`src/rtl/opc_int_ctrl.sv`:
```
// Memory-mapped interrupt controller: latches up to 16 edge/level sources into PEND,
// gates them with MASK and drives the CPU's active-low int_b.
module opc_int_ctrl #(
    parameter int unsigned NSRC = 8
) (
    input  logic            clk,
    input  logic            reset_b,
    input  logic            cs,
    input  logic [1:0]      reg_addr,
    input  logic            rnw,
    input  logic [15:0]     wdata,
    output logic [15:0]     rdata,
    input  logic [NSRC-1:0] irq_src,
    output logic            int_b
);

    localparam logic [1:0] AddrPend = 2'd0;
    localparam logic [1:0] AddrMask = 2'd1;
    localparam logic [1:0] AddrMode = 2'd2;
    localparam logic [1:0] AddrVec  = 2'd3;

    logic            wr_en;
    logic [NSRC-1:0] wdata_src;
    logic [NSRC-1:0] pend_q, pend_d;
    logic [NSRC-1:0] mask_q, mask_d;
    logic [NSRC-1:0] mode_q, mode_d;
    logic [NSRC-1:0] src_q;
    logic [NSRC-1:0] set_vec, clr_vec;
    logic [NSRC-1:0] active;
    logic [15:0]     vector;

    assign wdata_src = NSRC'(wdata);

    always_comb begin
        wr_en   = cs && !rnw;
        // Edge-mode bits need a 0->1 transition; level-mode bits fire whenever high.
        set_vec = irq_src & (~mode_q | ~src_q);
        clr_vec = '0;
        mask_d  = mask_q;
        mode_d  = mode_q;
        if (wr_en) begin
            case (reg_addr)
                AddrPend: clr_vec = wdata_src;
                AddrMask: mask_d  = wdata_src;
                AddrMode: mode_d  = wdata_src;
                default:  ;
            endcase
        end
        pend_d = (pend_q & ~clr_vec) | set_vec;
    end

    always_comb begin
        active = pend_q & mask_q;
        vector = 16'hFFFF;
        for (int i = int'(NSRC) - 1; i >= 0; i--) begin
            if (active[i]) vector = 16'(i);
        end
    end

    always_comb begin
        rdata = 16'h0000;
        if (cs) begin
            case (reg_addr)
                AddrPend: rdata = 16'(pend_q);
                AddrMask: rdata = 16'(mask_q);
                AddrMode: rdata = 16'(mode_q);
                AddrVec:  rdata = vector;
                default:  rdata = 16'h0000;
            endcase
        end
    end

    always_ff @(posedge clk or negedge reset_b) begin
        if (!reset_b) begin
            pend_q <= '0;
            mask_q <= '0;
            mode_q <= '1;
            src_q  <= '0;
            int_b  <= 1'b1;
        end else begin
            pend_q <= pend_d;
            mask_q <= mask_d;
            mode_q <= mode_d;
            src_q  <= irq_src;
            int_b  <= ~|(pend_d & mask_d);
        end
    end

endmodule

```
`config.mk`:
```
export PLATFORM = ihp-sg13g2
export DESIGN_NAME = opc_int_ctrl
export DESIGN_NICKNAME = d
export VERILOG_FILES = /design/src/rtl/opc_int_ctrl.sv
export SDC_FILE = /design/constraint.sdc
export NUM_CORES = 1
export LEC_CHECK = 0
export BUFFER_PORTS_ARGS = -buffer_cell sg13g2_buf_2
export CAP_MARGIN = 20
export CORE_MARGIN = 30
export CORE_UTILIZATION = 49
export CTS_BUF_LIST = sg13g2_buf_4
export CTS_CLUSTER_SIZE = 8
export DETAILED_ROUTE_END_ITERATION = 7
export GPL_ROUTABILITY_DRIVEN = 0
export GPL_TIMING_DRIVEN = 0
export HOLD_SLACK_MARGIN = 0.02
export PLACE_DENSITY_LB_ADDON = 0.12
export REMOVE_ABC_BUFFERS = 1
export SKIP_CTS_REPAIR_TIMING = 1
export SLEW_MARGIN = 30
export SYNTH_ARGS = -nofsm -noshare
export SYNTH_HDL_FRONTEND = slang
export SYNTH_SLANG_ARGS = --single-unit
```
`constraint.sdc`:
```
create_clock -name clk -period 0.9 [get_ports clk]
set_input_delay 0.09 -clock clk [delete_from_list [all_inputs] [get_ports clk]]
set_output_delay 0.09 -clock clk [all_outputs]
set_load 0.03 [all_outputs]
```
`ihp-sg13g2_excerpts/config.mk`:
```
# Some lines of ihp-sg13g2/config.mk
# A value set with ?= is a default, which the design's own settings replace.
export DONT_USE_CELLS += \
sg13g2_lgcp_1 \
sg13g2_sighold \
sg13g2_slgcp_1 \
sg13g2_dfrbp_2
export CORE_MARGIN ?= 17.5
export PLACE_DENSITY ?= 0.65
export MIN_ROUTING_LAYER    ?= Metal2
export MAX_ROUTING_LAYER    ?= Metal5
```
`ihp-sg13g2_excerpts/tech.lef`:
```
# Some lines of ihp-sg13g2/lef/sg13g2_tech.lef
LAYER Metal1
  TYPE ROUTING ;
  DIRECTION HORIZONTAL ;
  PITCH 0.42 ;
  WIDTH 0.16 ;
END Metal1
LAYER Metal2
  TYPE ROUTING ;
  DIRECTION VERTICAL ;
  PITCH 0.48 ;
  WIDTH 0.20 ;
END Metal2
LAYER Metal3
  TYPE ROUTING ;
  DIRECTION HORIZONTAL ;
  PITCH 0.42 ;
  WIDTH 0.20 ;
END Metal3
LAYER Metal4
  TYPE ROUTING ;
  DIRECTION VERTICAL ;
  PITCH 0.48 ;
  WIDTH 0.20 ;
END Metal4
LAYER Metal5
  TYPE ROUTING ;
  DIRECTION HORIZONTAL ;
  PITCH 0.42 ;
  WIDTH 0.20 ;
END Metal5
# Some lines of ihp-sg13g2/lef/sg13g2_stdcell.lef
SITE CoreSite
  CLASS CORE ;
  SIZE 0.48 BY 3.78 ;
END CoreSite
```
`ihp-sg13g2_excerpts/setRC.tcl`:
```
# Some lines of ihp-sg13g2/setRC.tcl
# kohm/um and pF/um, for estimates until the routed wires are extracted.
set_layer_rc -layer Metal2 -resistance 2.53519E-03 -capacitance 1.69121E-04
set_layer_rc -layer Metal3 -resistance 1.54329E-03 -capacitance 1.82832E-04
set_layer_rc -layer Metal4 -resistance 6.31424E-04 -capacitance 1.66454E-04
set_layer_rc -layer Metal5 -resistance 6.84051E-04 -capacitance 8.57431E-05
set_wire_rc -signal -resistance 2.07259E-03 -capacitance 1.73072E-04
set_wire_rc -clock -resistance 2.48603E-03 -capacitance 1.44812E-04
```
`ihp-sg13g2_excerpts/cells.lib`:
```
/* An excerpt, not the whole library; the values are those that the flow read. Cells: for some kinds
   of gate, the type with the most instances after synthesis (run 1). It also covers part of the
   worst setup path after synthesis (run 1). Some of that path's arcs have their delay table, in
   full. Everything else is left out. */
/* ihp-sg13g2/lib/sg13g2_stdcell_typ_1p20V_25C.lib */
library (sg13g2_stdcell_typ_1p20V_25C) {
  delay_model : table_lookup;
  capacitive_load_unit (1,pf);
  leakage_power_unit : "1pW";
  time_unit : "1ns";
  voltage_unit : "1V";
  nom_temperature : 25;
  nom_voltage : 1.2;
  operating_conditions (sg13g2_stdcell_typ_1p20V_25C) {
    process : 1;
    temperature : 25;
    voltage : 1.2;
  }
  lu_table_template (TIMING_DELAY_7x7ds1) {
    variable_1 : input_net_transition;
    variable_2 : total_output_net_capacitance;
  }
  cell (sg13g2_a22oi_1) {
    area : 10.8486;
    cell_leakage_power : 138.865;
    pin (Y) {
      direction : "output";
      function : "!((A1*A2)+(B1*B2))";
    }
    pin (A1) {
      direction : "input";
      capacitance : 0.00310361;
      rise_capacitance : 0.00308057;
      fall_capacitance : 0.00312665;
    }
    pin (A2) {
      direction : "input";
      capacitance : 0.00309569;
      rise_capacitance : 0.00314706;
      fall_capacitance : 0.00304433;
    }
    pin (B1) {
      direction : "input";
      capacitance : 0.00303787;
      rise_capacitance : 0.00317505;
      fall_capacitance : 0.0029007;
    }
    pin (B2) {
      direction : "input";
      capacitance : 0.00301539;
      rise_capacitance : 0.00307879;
      fall_capacitance : 0.002952;
    }
  }
  cell (sg13g2_and4_1) {
    area : 14.5152;
    pin (X) {
      direction : "output";
      function : "(A*B*C*D)";
      timing () {
        related_pin : "D";
        timing_sense : positive_unate;
        timing_type : combinational;
        cell_rise (TIMING_DELAY_7x7ds1) {
          index_1 ("0.0186, 0.0966, 0.174, 0.3294, 0.6408, 1.263, 2.5074");
          index_2 ("0.001, 0.0234, 0.039, 0.0648, 0.108, 0.18, 0.3");
          values ( \
            "0.139669, 0.222515, 0.268042, 0.340424, 0.460277, 0.659686, 0.992166", \
            "0.167619, 0.250848, 0.296248, 0.368772, 0.488779, 0.688332, 1.02136", \
            "0.188147, 0.272422, 0.317811, 0.390374, 0.51056, 0.710065, 1.04319", \
            "0.219707, 0.306693, 0.352879, 0.425586, 0.545731, 0.74549, 1.07782", \
            "0.266848, 0.358678, 0.406037, 0.478739, 0.599117, 0.799065, 1.13135", \
            "0.328531, 0.433812, 0.482444, 0.556144, 0.67682, 0.876498, 1.209", \
            "0.406744, 0.535035, 0.590055, 0.667628, 0.790693, 0.991839, 1.32368" \
          );
        }
      }
    }
    pin (A) {
      direction : "input";
      capacitance : 0.00236977;
      rise_capacitance : 0.0023564;
      fall_capacitance : 0.00238314;
    }
    pin (B) {
      direction : "input";
      capacitance : 0.00249579;
      rise_capacitance : 0.00253026;
      fall_capacitance : 0.00246131;
    }
    pin (C) {
      direction : "input";
      capacitance : 0.00249119;
      rise_capacitance : 0.00253497;
      fall_capacitance : 0.00244741;
    }
    pin (D) {
      direction : "input";
      capacitance : 0.00249915;
      rise_capacitance : 0.00255237;
      fall_capacitance : 0.00244592;
    }
  }
  cell (sg13g2_dfrbpq_1) {
    area : 48.9888;
    cell_leakage_power : 510.516;
    pin (Q) {
      direction : "output";
      function : "IQ";
      timing () {
        related_pin : "CLK";
        timing_sense : non_unate;
        timing_type : rising_edge;
        cell_fall (TIMING_DELAY_7x7ds1) {
          index_1 ("0.0186, 0.0966, 0.174, 0.3294, 0.6408, 1.263, 2.5074");
          index_2 ("0.001, 0.0234, 0.039, 0.0648, 0.108, 0.18, 0.3");
          values ( \
            "0.154285, 0.209118, 0.243731, 0.300859, 0.396453, 0.555453, 0.820278", \
            "0.191894, 0.246853, 0.281603, 0.338701, 0.434144, 0.593605, 0.857955", \
            "0.217177, 0.272107, 0.306819, 0.363899, 0.459339, 0.618299, 0.883161", \
            "0.253708, 0.308658, 0.343414, 0.400468, 0.495945, 0.654813, 0.919667", \
            "0.304544, 0.359502, 0.394272, 0.451322, 0.546755, 0.705678, 0.97054", \
            "0.373717, 0.428682, 0.463415, 0.520528, 0.615938, 0.774976, 1.03977", \
            "0.460282, 0.51517, 0.549932, 0.607023, 0.702482, 0.861511, 1.12629" \
          );
        }
      }
    }
    pin (CLK) {
      direction : "input";
      capacitance : 0.00276968;
      rise_capacitance : 0.00296935;
      fall_capacitance : 0.00253673;
    }
    pin (D) {
      direction : "input";
      capacitance : 0.00141962;
      rise_capacitance : 0.00140953;
      fall_capacitance : 0.00142972;
    }
    pin (RESET_B) {
      direction : "input";
      capacitance : 0.00508666;
      rise_capacitance : 0.00509659;
      fall_capacitance : 0.00507838;
    }
    ff (IQ,IQN) {
      clear : "RESET_B'";
      clocked_on : "CLK";
      next_state : "D";
    }
  }
  cell (sg13g2_inv_1) {
    area : 5.4432;
    cell_leakage_power : 63.0032;
    pin (Y) {
      direction : "output";
      function : "!(A)";
    }
    pin (A) {
      direction : "input";
      capacitance : 0.00286745;
      rise_capacitance : 0.0029192;
      fall_capacitance : 0.00281571;
    }
  }
  cell (sg13g2_nand2_1) {
    area : 7.2576;
    cell_leakage_power : 81.2456;
    pin (Y) {
      direction : "output";
      function : "!(A*B)";
    }
    pin (A) {
      direction : "input";
      capacitance : 0.00288593;
      rise_capacitance : 0.00292764;
      fall_capacitance : 0.00284422;
    }
    pin (B) {
      direction : "input";
      capacitance : 0.00297812;
      rise_capacitance : 0.00309603;
      fall_capacitance : 0.0028602;
    }
  }
  cell (sg13g2_o21ai_1) {
    area : 9.072;
    cell_leakage_power : 126.64;
    pin (Y) {
      direction : "output";
      function : "!((A1+A2)*B1)";
    }
    pin (A1) {
      direction : "input";
      capacitance : 0.00337155;
      rise_capacitance : 0.00346418;
      fall_capacitance : 0.00327892;
    }
    pin (A2) {
      direction : "input";
      capacitance : 0.0033406;
      rise_capacitance : 0.00352754;
      fall_capacitance : 0.00315366;
    }
    pin (B1) {
      direction : "input";
      capacitance : 0.00320963;
      rise_capacitance : 0.00329962;
      fall_capacitance : 0.00311964;
    }
  }
}
```
### The excerpt's cells in the synthesized netlist (run 1)

Instances and area
* dfrbpq_1: number 33, area of all instances 1616.6 um^2
* o21ai_1: number 28, area of all instances 254.0 um^2
* inv_1: number 27, area of all instances 147.0 um^2
* nand2_1: number 24, area of all instances 174.2 um^2
* a22oi_1: number 21, area of all instances 227.8 um^2
* and4_1: number 1, area of all instances 14.5 um^2
* other types (15): number 53, area of all instances 609.6 um^2
* all cells: number 187, area of all instances 3043.8 um^2

### Worst setup path after synthesis (run 1), arc by arc

Ideal clock, no wire load.

* kind: register to output
* launch clock arrival: 0.0000 ns

Arcs
* dfrbpq_1: pins CLK->Q, edges rise->fall, input slew 0.0000 ns, output load 0.0143 pF, cell delay 0.1780 ns
* a22oi_1: pins B1->Y, edges fall->rise, input slew 0.0527 ns, output load 0.0048 pF, cell delay 0.0933 ns
* and2_1: pins A->X, edges rise->rise, input slew 0.0846 ns, output load 0.0026 pF, cell delay 0.0984 ns
* and4_1: pins D->X, edges rise->rise, input slew 0.0269 ns, output load 0.0100 pF, cell delay 0.1760 ns
* nand2_1: pins B->Y, edges rise->fall, input slew 0.0666 ns, output load 0.0122 pF, cell delay 0.1004 ns
* inv_1: pins A->Y, edges fall->rise, input slew 0.0832 ns, output load 0.0460 pF, cell delay 0.1843 ns
* buf_1: pins A->X, edges rise->rise, input slew 0.1948 ns, output load 0.0300 pF, cell delay 0.1935 ns

* data arrival time: 1.0239 ns
* required time: 0.8100 ns
* path slack: -0.2139 ns

==> results of run 1 <==
-- metal layers --
metal	up-vias	GRT usage (%)
Metal1	839	-
Metal2	763	10.57
Metal3	39	9.190
Metal4	0	0
Metal5	-	0
-- area by class of cell --
type	instances	share of cell area, %
sequential	33	38.58
multi-input combinational	117	28.52
clock inverter	7	0.8951
clock buffer	9	3.069
timing repair buffer	88	25.32
inverter	27	3.623
-- worst max-delay path, delay by kind of cell (launching register included) --
family,cells,cell delay [ns]
buf+inv,2,0.24
flops,1,0.20
compound gates,1,0.10
simple gates,3,0.38
-- per-stage QoR --
step	hold WS [ns]	util, %	cells	setup slack (ns)
after floorplan	0.1222	-	177	-0.5572
after global placement	0.1870	55.80	215	-0.3983
after detailed placement	0.1905	57.15	226	-0.5774
after CTS	-0.05698	60.00	242	-0.5613
after global routing	0.02982	71.96	281	-0.4004
final	0.03583	71.96	281	-0.3245
-- cell usage after synthesis --
master    count  share of area (%)
nand3_1       4                1.2
nor2_2        2               0.72
or2_1         1               0.30
inv_1        27                4.8
a22oi_1      21                7.5
nand2_1      24                5.7
a21o_1        1               0.42
nor2_1        1               0.24
a221oi_1      1               0.48
mux2_1       12                7.2
nand2_2       1               0.36
o21ai_1      28                8.3
and4_1        1               0.48
buf_8         1               0.77
buf_1         9                2.1
nand2b_1     12                3.6
a21oi_1       3               0.89
nand4_1       1               0.36
nor2b_2       2               0.83
dfrbpq_1     33                 53
and2_1        2               0.60
-- state kept, by name (all words and copies together) (netlist names) --
register  count
mask_q        8
mode_q        8
pend_q        8
src_q         8
int_b         1
-- cells in the final DEF, fill, tap and decap left out, types with 2 or more instances in the layout --
master and instances:
o21ai_1 28, a21oi_2 2, dlygate4sd3_1 15, nand3_1 4, buf_1 26, buf_2 27, mux2_1 12, nand2b_1 12
and2_1 2, nor2b_2 2, buf_8 12, dfrbpq_1 19, dfrbpq_2 14, inv_1 32, buf_4 17, nand2_1 21
nor2_2 2, nand2_2 4, a22oi_1 21
-- kinds of logic (layout without fill, tap and decap cells) --
family,count (synthesis),count (layout),share of synthesized area (%)
flops,33,33,53.11
buf+inv,37,131,7.749
simple gates,51,51,14.37
compound gates,54,54,17.62
mux,12,12,7.153
-- worst max path at each step --
stage	startpoint	endpoint	slack, ns	cells after the start
CTS	reg_addr[0]	rdata[13]	-0.56	9
global placement	reg_addr[1]	mode_q[0]$_DFFE_PN1P_	-0.40	5
detailed placement	reg_addr[0]	int_b$_DFF_PN1_	-0.58	8
global route	mask_q[5]$_DFF_PN0_	rdata[13]	-0.40	6
floorplan	pend_q[4]$_DFF_PN0_	rdata[10]	-0.56	5
finish	mask_q[5]$_DFF_PN0_	rdata[13]	-0.32	6
-- power groups by stage --
stage	Sequential, mW	Clock (mW)	Combinational, mW
after global placement	2.22	0	0.468
final	2.23	0.758	0.641
after floorplan	2.20	0	0.321
after CTS	2.21	0.780	0.490
after detailed placement	2.23	0	0.488
after global routing	2.24	0.844	0.697
==> flow_metrics.py, run 1 <==
metrics = {
    "timing": {
        "hold_violations": 0,
        "worstMarginPinSlew_ns": 0.2519,
        "grt_setup_unrepaired": "yes",
        "fin_ws_ns": -0.3245,
        "finalCriticalPeriod_ns": 1.225,
        "slew_headroom_pct": 89.95,
        "final_max_slew_viol_count": 0,
        "max_freq_mhz": 816.6,
        "setup_viol": 17,
        "post-route-period-util_pct": 136.1,
        "fanout_violations": 0,
        "skew_ns": 0.005722,
        "fin_setup_tns_ns": -4.506,
    },
    "floorplanning": {
        "die_h_um": 138.8,
        "nWellTaps": 0,
        "core_area_mm2": 0.005915,
        "io_pins": 47,
        "die_area_mm2": 0.01927,
        "fp.dieW_um": 138.8,
        "std_cell_rows": 20,
        "start_util_pct": 51.47,
    },
    "clocking": {
        "cts_tree": "built",
        "path_clk_slew_ns": 0.04,
        "cts_sinks": 33,
        "clk_latency_ns": 0.22,
        "numCtsBuffers": 9,
        "cts_htree_levels": 3,
        "clock-root-buffer": "buf_4",
        "cts_buffer_depth": 2,
    },
    "detailed_routing": {
        "wl_per_cell_um": 25.89,
        "wl_metal3_um": 3612,
        "wl_um": 7276,
        "wl_metal2_um": 3491,
        "antenna_left": 0,
        "vias_per_cell": 5.840,
        "metal4_length_um": 173,
        "remaining_drc_errors": 0,
        "dr.pass1.iters": 4,
        "num_vias": 1641,
        "dr.first_iter.drc_count": 50,
        "top_layer": "Metal4",
    },
    "global_route": {
        "grt_max_degree": 9,
        "grt_pass1_vias": 1571,
        "grt.total_usage_pct": 4.915,
        "gr-total-overflow": 0,
        "grt_first_pass_wirelength_um": 10360,
        "antenna_found_initial": 0,
    },
    "critical_path": {
        "cp.arrival_ns": 1.13,
        "endpoint_kind": "primary output",
        "slowest_stage": "dfrbpq_2",
        "critPathMaxStageDelay_ns": 0.20,
        "path_cells": "a22oi_1 > and2_1 > and4_1 > nand2_2 > inv_4 > buf_4",
        "crit_fanout": 8,
        "r2r_slack_ns": -0.02,
        "crit_path_start_kind": "flop",
        "r2r_cells": 5,
        "critPathKind": "flop to primary output",
        "r2r_start": "mode_q[1]$_DFFE_PN1P_",
        "required_ns": 0.81,
        "rr_endpoint": "int_b$_DFF_PN1_",
    },
    "outcome": {
        "violations": "negative setup slack",
        "status": "finished, violations left",
    },
    "cells_and_area": {
        "stdcell_area_mm2": 0.004257,
        "synthToLayoutAreaGrowth_pct": 39.81,
        "drive_gt1_share_pct": 29.18,
        "antenna_cells": 0,
        "area.sequential_mm2": 0.001642,
        "fillers": 283,
        "layout.nets": 306,
        "multi_input_area_mm2": 0.001214,
    },
    "synthesis": {
        "ys_warn_count": 1,
        "syn_area_mm2": 0.003045,
        "synth-seq-cells": 33,
        "synth_cell_types": 21,
        "syn_inst": 187,
        "ys_seq_area_share_pct": 53.11,
        "synth_area_per_cell_um2": 16.28,
    },
    "worst_hold_path": {
        "worstHoldEndpoint": "mode_q[0]$_DFFE_PN1P_",
        "worstHoldStart": "wdata[0]",
        "hp-class": "input port to flop",
        "whs_path_depth": 2,
    },
    "run": {
        "max-cap-violations": 0,
    },
    "power_and_ir_drop": {
        "p_clk_share_pct": 20.9,
        "powerDensity_mw_per_mm2": 852.7,
        "peakVddDrop_mv": 7.600,
        "fin_total_pwr_mw": 3.629,
        "p_int_mw": 2.870,
        "seq_power_share_pct": 61.5,
        "switchingPower_mw": 0.7597,
        "switching_share_pct": 20.93,
        "comb_power_share_pct": 17.7,
        "p_leak_nw": 136.8,
    },
    "placement": {
        "numPortBuffers": 38,
        "place_area_mm2": 0.003380,
        "dpl.hpwl_um": 5276,
    },
}
(Power assumes the default switching activity.)
==> run 2, diff against run 1 <==
clock period = 1.07 ns   (was 0.9 ns; I/O delays follow)
==> flow_metrics.py, run 2 (same netlist as run 1, synthesis figures left out) <==
metrics = {
    "placement": {
        "dpl.hpwl_um": 5276,
        "dpl_worst_slack_ns": -0.4244,
        "numPortBuffers": 38,
        "place_area_mm2": 0.003380,
    },
    "floorplanning": {
        "start_util_pct": 51.47,
        "nWellTaps": 0,
        "core_area_mm2": 0.005915,
        "fp.dieW_um": 138.8,
        "std_cell_rows": 20,
        "io_pins": 47,
        "die_area_mm2": 0.01927,
        "die_h_um": 138.8,
    },
    "clocking": {
        "cts_buffer_depth": 2,
        "clock-root-buffer": "buf_4",
        "cts_htree_levels": 3,
        "clk_latency_ns": 0.23,
        "path_clk_slew_ns": 0.04,
        "numCtsBuffers": 9,
        "cts_sinks": 33,
        "cts_tree": "built",
    },
    "timing": {
        "max_freq_mhz": 809.7,
        "post-route-period-util_pct": 115.4,
        "slew_headroom_pct": 90.02,
        "finalCriticalPeriod_ns": 1.235,
        "fin_ws_ns": -0.1650,
        "worstMarginPinSlew_ns": 0.2502,
        "fanout_violations": 0,
        "setup_viol": 16,
        "grt_setup_unrepaired": "yes",
        "hold_violations": 0,
        "fin_setup_tns_ns": -1.954,
        "final_max_slew_viol_count": 0,
        "whs_ns": 0.04394,
        "skew_ns": 0.006053,
    },
    "cells_and_area": {
        "final_cell_mix": "inv_1 (32), buf_2 (31), o21ai_1 (28), nand2_1 (22), buf_1 (22)",
        "layout.nets": 295,
        "drive_gt1_share_pct": 28.89,
        "fillers": 300,
        "antenna_cells": 0,
        "synthToLayoutAreaGrowth_pct": 33.61,
        "stdcell_area_mm2": 0.004068,
        "final_common_cell": "inv_1",
    },
    "critical_path": {
        "slowest_stage": "dfrbpq_2",
        "rr_endpoint": "int_b$_DFF_PN1_",
        "path_cells": "a22oi_1 > and2_1 > and4_1 > nand2_2 > inv_4 > buf_4",
        "cp.arrival_ns": 1.13,
        "critPathKind": "flop to primary output",
        "r2r_start": "mode_q[4]$_DFFE_PN1P_",
        "r2r_slack_ns": 0.15,
        "r2r_cells": 5,
        "required_ns": 0.96,
        "crit_buf_inv": 2,
        "crit_path_start_kind": "flop",
        "crit_fanout": 8,
        "critPathMaxStageDelay_ns": 0.20,
        "cpLargestDelayFamily": "simple AND/OR/NAND/NOR gates",
        "endpoint_kind": "primary output",
    },
    "detailed_routing": {
        "dr.pass1.iters": 4,
        "wl_um": 7196,
        "vias_per_cell": 5.826,
        "wl_metal2_um": 3515,
        "remaining_drc_errors": 0,
        "wl_per_cell_um": 26.65,
        "dr.first_iter.drc_count": 49,
        "metal4_length_um": 139,
        "antenna_left": 0,
        "num_vias": 1573,
        "wl_metal3_um": 3542,
    },
    "run": {
        "max-cap-violations": 0,
    },
    "worst_hold_path": {
        "hp-class": "input port to flop",
        "worstHoldStart": "wdata[1]",
        "whs_path_depth": 2,
        "worstHoldEndpoint": "mode_q[1]$_DFFE_PN1P_",
    },
    "power_and_ir_drop": {
        "powerDensity_mw_per_mm2": 744.5,
        "peakVddDrop_mv": 4.797,
        "p_leak_nw": 143.6,
    },
    "outcome": {
        "violations": "negative setup slack",
        "status": "finished, violations left",
    },
    "global_route": {
        "grt_first_pass_wirelength_um": 10360,
        "grt_pass1_vias": 1571,
        "gr-total-overflow": 0,
        "grt.total_usage_pct": 4.915,
        "grt_max_degree": 9,
        "antenna_found_initial": 0,
    },
}
[run 2: final cells by class]
cell class | count | area, um2 | area share, %
sequential | 33 | 1638 | 40.28
timing repair buffer | 77 | 896.3 | 22.03
clock buffer | 9 | 130.6 | 3.211
inverter | 27 | 154.2 | 3.791
multi-input combinational | 117 | 1210 | 29.75
clock inverter | 7 | 38.10 | 0.9367
[run 2: worst reg2reg max path, stage by stage (launching register included)]
cell and delay (ns):
dfrbpq_1 0.20, nand2b_1 0.09, a22oi_1 0.08, o21ai_1 0.09
a221oi_1 0.18, nand4_1 0.15
[run 2: how the worst max path moves through the flow]
stage                                   start                     to  slack, ns  cells past startpoint
final                     mask_q[5]$_DFF_PN0_              rdata[13]      -0.16                      6
after global routing      mask_q[5]$_DFF_PN0_              rdata[13]      -0.25                      6
after CTS                         reg_addr[0]              rdata[13]      -0.43                      9
after detailed placement          reg_addr[0]        int_b$_DFF_PN1_      -0.42                      8
after global placement            reg_addr[1]  mode_q[0]$_DFFE_PN1P_      -0.25                      5
after floorplan           pend_q[4]$_DFF_PN0_              rdata[10]      -0.40                      5
[run 2: stage by stage]
step	power (mW)	cells	utilization (%)
2_1_floorplan	2.122	177	-
3_3_place_gp	2.265	215	55.80
3_5_place_dp	2.287	226	57.15
4_1_cts	2.927	242	60.00
5_1_grt	3.157	270	68.77
6_report	3.028	270	68.77
[run 2: report_power, final]
group	internal (mW)	total, mW	switching [mW]
Sequential	1.80	1.87	0.0706
Clock	0.327	0.638	0.310
Combinational	0.260	0.517	0.257
[run 2: layer usage]
layer	vias to the layer above	GRT usage (%)	share of wire, %
Metal5	-	0	0
Metal4	0	0	1.9
Metal3	19	9.190	49
Metal2	733	10.57	49
Metal1	821	-	-
==> run 3, diff against run 2 <==
ABC_AREA = 1   (was unset)
==> flow_metrics.py, run 3 <==
metrics = {
    "timing": {
        "worstMarginPinSlew_ns": 0.2420,
        "fin_ws_ns": -0.1456,
        "finalCriticalPeriod_ns": 1.216,
        "fin_setup_tns_ns": -1.751,
        "setup_viol": 14,
        "slew_headroom_pct": 90.35,
        "post-route-period-util_pct": 113.6,
        "skew_ns": 0.004705,
        "hold_violations": 0,
        "fanout_violations": 0,
        "grt_setup_unrepaired": "yes",
        "max_freq_mhz": 822.6,
        "whs_ns": 0.04241,
        "final_max_slew_viol_count": 0,
    },
    "global_route": {
        "grt_pass1_vias": 1493,
        "gr-total-overflow": 0,
        "grt_first_pass_wirelength_um": 9684,
        "grt.total_usage_pct": 4.608,
        "grt_max_degree": 9,
        "antenna_found_initial": 0,
    },
    "critical_path": {
        "critPathKind": "flop to primary output",
        "slowest_stage": "dfrbpq_2",
        "endpoint_kind": "primary output",
        "path_common_cell": "nand2_2",
        "crit_path_start_kind": "flop",
        "crit_buf_inv": 1,
        "cpLargestDelayFamily": "simple AND/OR/NAND/NOR gates",
        "required_ns": 0.96,
        "cp.arrival_ns": 1.11,
        "path_cells": "nand2_2 > nand2_2 > a221oi_1 > nand2_2 > nor2_2 > buf_2",
        "crit_fanout": 8,
        "critPathMaxStageDelay_ns": 0.20,
    },
    "power_and_ir_drop": {
        "comb_power_share_pct": 15.6,
        "p_int_mw": 2.333,
        "p_clk_share_pct": 21.4,
        "p_leak_nw": 151.3,
        "switchingPower_mw": 0.6478,
        "peakVddDrop_mv": 14.21,
        "seq_power_share_pct": 63.0,
        "fin_total_pwr_mw": 2.981,
        "powerDensity_mw_per_mm2": 784.6,
        "switching_share_pct": 21.73,
    },
    "detailed_routing": {
        "dr.first_iter.drc_count": 73,
        "wl_per_cell_um": 24.26,
        "wl_um": 6622,
        "metal4_length_um": 181,
        "vias_per_cell": 5.648,
        "dr.pass1.iters": 4,
        "num_vias": 1542,
        "wl_metal3_um": 2771,
        "remaining_drc_errors": 0,
        "antenna_left": 0,
        "wl_metal2_um": 3669,
    },
    "cells_and_area": {
        "antenna_cells": 0,
        "fin_cells": 273,
        "drive_gt1_share_pct": 32.23,
        "layout.nets": 298,
        "final_cell_mix": "nand2_1 (55), buf_2 (41), inv_1 (25), o21ai_1 (24), dfrbpq_1 (21)",
        "synthToLayoutAreaGrowth_pct": 27.37,
        "final_core_util_pct": 64.63,
        "stdcell_area_mm2": 0.003799,
        "final_common_cell": "nand2_1",
    },
    "synthesis": {
        "synth_cell_types": 16,
        "synth_flop_cell": "dfrbpq_1",
        "ys_warn_count": 1,
        "ys_seq_area_share_pct": 54.20,
        "syn_inst": 200,
        "synth_top_cell_area_share_pct": 54.20,
        "syn_area_mm2": 0.002983,
        "yosysMostFrequentCell": "nand2_1",
        "synth-seq-cells": 33,
        "synth_common_cells": "nand2_1 (63), dfrbpq_1 (33), o21ai_1 (24), inv_1 (19), nor2_1 (13)",
        "yosysTopAreaCell": "dfrbpq_1",
        "synth_area_per_cell_um2": 14.91,
        "synth_area_leaders": "dfrbpq_1 (54%), nand2_1 (15%), o21ai_1 (7.3%)",
    },
    "clocking": {
        "clock-root-buffer": "buf_4",
        "cts_buffer_depth": 2,
        "numCtsBuffers": 9,
        "cts_tree": "built",
        "cts_sinks": 33,
        "path_clk_slew_ns": 0.04,
        "cts_htree_levels": 3,
        "clk_latency_ns": 0.22,
    },
    "placement": {
        "place_area_mm2": 0.003328,
        "dp.cells": 241,
        "numPortBuffers": 38,
        "dpl_worst_slack_ns": -0.4029,
        "dpl.hpwl_um": 5116,
    },
    "floorplanning": {
        "fp.dieW_um": 138.0,
        "std_cell_rows": 20,
        "die_area_mm2": 0.01905,
        "io_pins": 47,
        "nWellTaps": 0,
        "die_h_um": 138.0,
        "core_area_mm2": 0.005879,
        "start_util_pct": 50.74,
    },
    "outcome": {
        "status": "finished, violations left",
        "violations": "negative setup slack",
    },
    "run": {
        "max-cap-violations": 0,
    },
    "worst_hold_path": {
        "hp-class": "input port to flop",
    },
}
-- run 3: cell count changes in the layout (fill, tap and decap cells not counted), moves of 7 or more --
| cell | before | now |
|---|---|---|
| nand2_1 | 22 | 55 |
| nand2_2 | 3 | 12 |
| nor2_1 | 1 | 11 |
| buf_8 | 10 | 1 |
| a221oi_1 | 1 | 8 |
| a22oi_1 | 21 | 0 |
| mux2_1 | 12 | 0 |
| inv_1 | 32 | 25 |
| buf_2 | 31 | 41 |
| buf_1 | 22 | 15 |
| nand2b_1 | 12 | 2 |
-- run 3: logic make-up (layout without fill, tap and decap cells) --
group	count (synthesis)	after routing	synth area share (%)
DFF	33	33	54.20
and+or+nand+nor	94	94	24.39
AOI/OAI and AO/OA	41	41	13.93
buffers and inverters	32	105	7.482
-- run 3: worst paths after layout --
check	from	end	slack, ns	depth (start not counted)
worst max-delay path	mask_q[5]$_DFF_PN0_	rdata[12]	-0.15	6
worst min-delay path	wdata[5]	mode_q[5]$_DFFE_PN1P_	0.04	2
worst max register to register	mode_q[3]$_DFFE_PN1P_	int_b$_DFF_PN1_	0.31	6
worst min register to register	mode_q[5]$_DFFE_PN1P_	mode_q[5]$_DFFE_PN1P_	0.31	2
max in group asynchronous	reset_b	mode_q[5]$_DFFE_PN1P_	0.56	3
min in group asynchronous	reset_b	pend_q[1]$_DFF_PN0_	0.19	2
-- run 3: layer usage --
metal   global-route usage [%]  vias to the layer above  part of all wire [%]
Metal1                       -                      808                     -
Metal2                   12.28                      697                    55
Metal3                   6.765                       37                    42
Metal4                 0.02344                        0                   2.7
Metal5                       0                        -                     0
-- run 3: layout make-up --
type,instances,area [um2]
Timing Repair Buffer,68,678.6
Inverter,21,123.4
Fill cell,315,2079
Clock buffer,9,130.6
Clock inverter,7,38.10
Multi-Input combinational cell,135,1190
Sequential cell,33,1638
-- run 3: power by group through the flow --
stage | logic (mW) | registers (mW) | clock network, mW
final | 0.465 | 1.88 | 0.639
after global routing | 0.510 | 1.89 | 0.692
after CTS | 0.401 | 1.86 | 0.648
after detailed placement | 0.399 | 1.88 | 0
after global placement | 0.380 | 1.88 | 0
after floorplan | 0.250 | 1.86 | 0
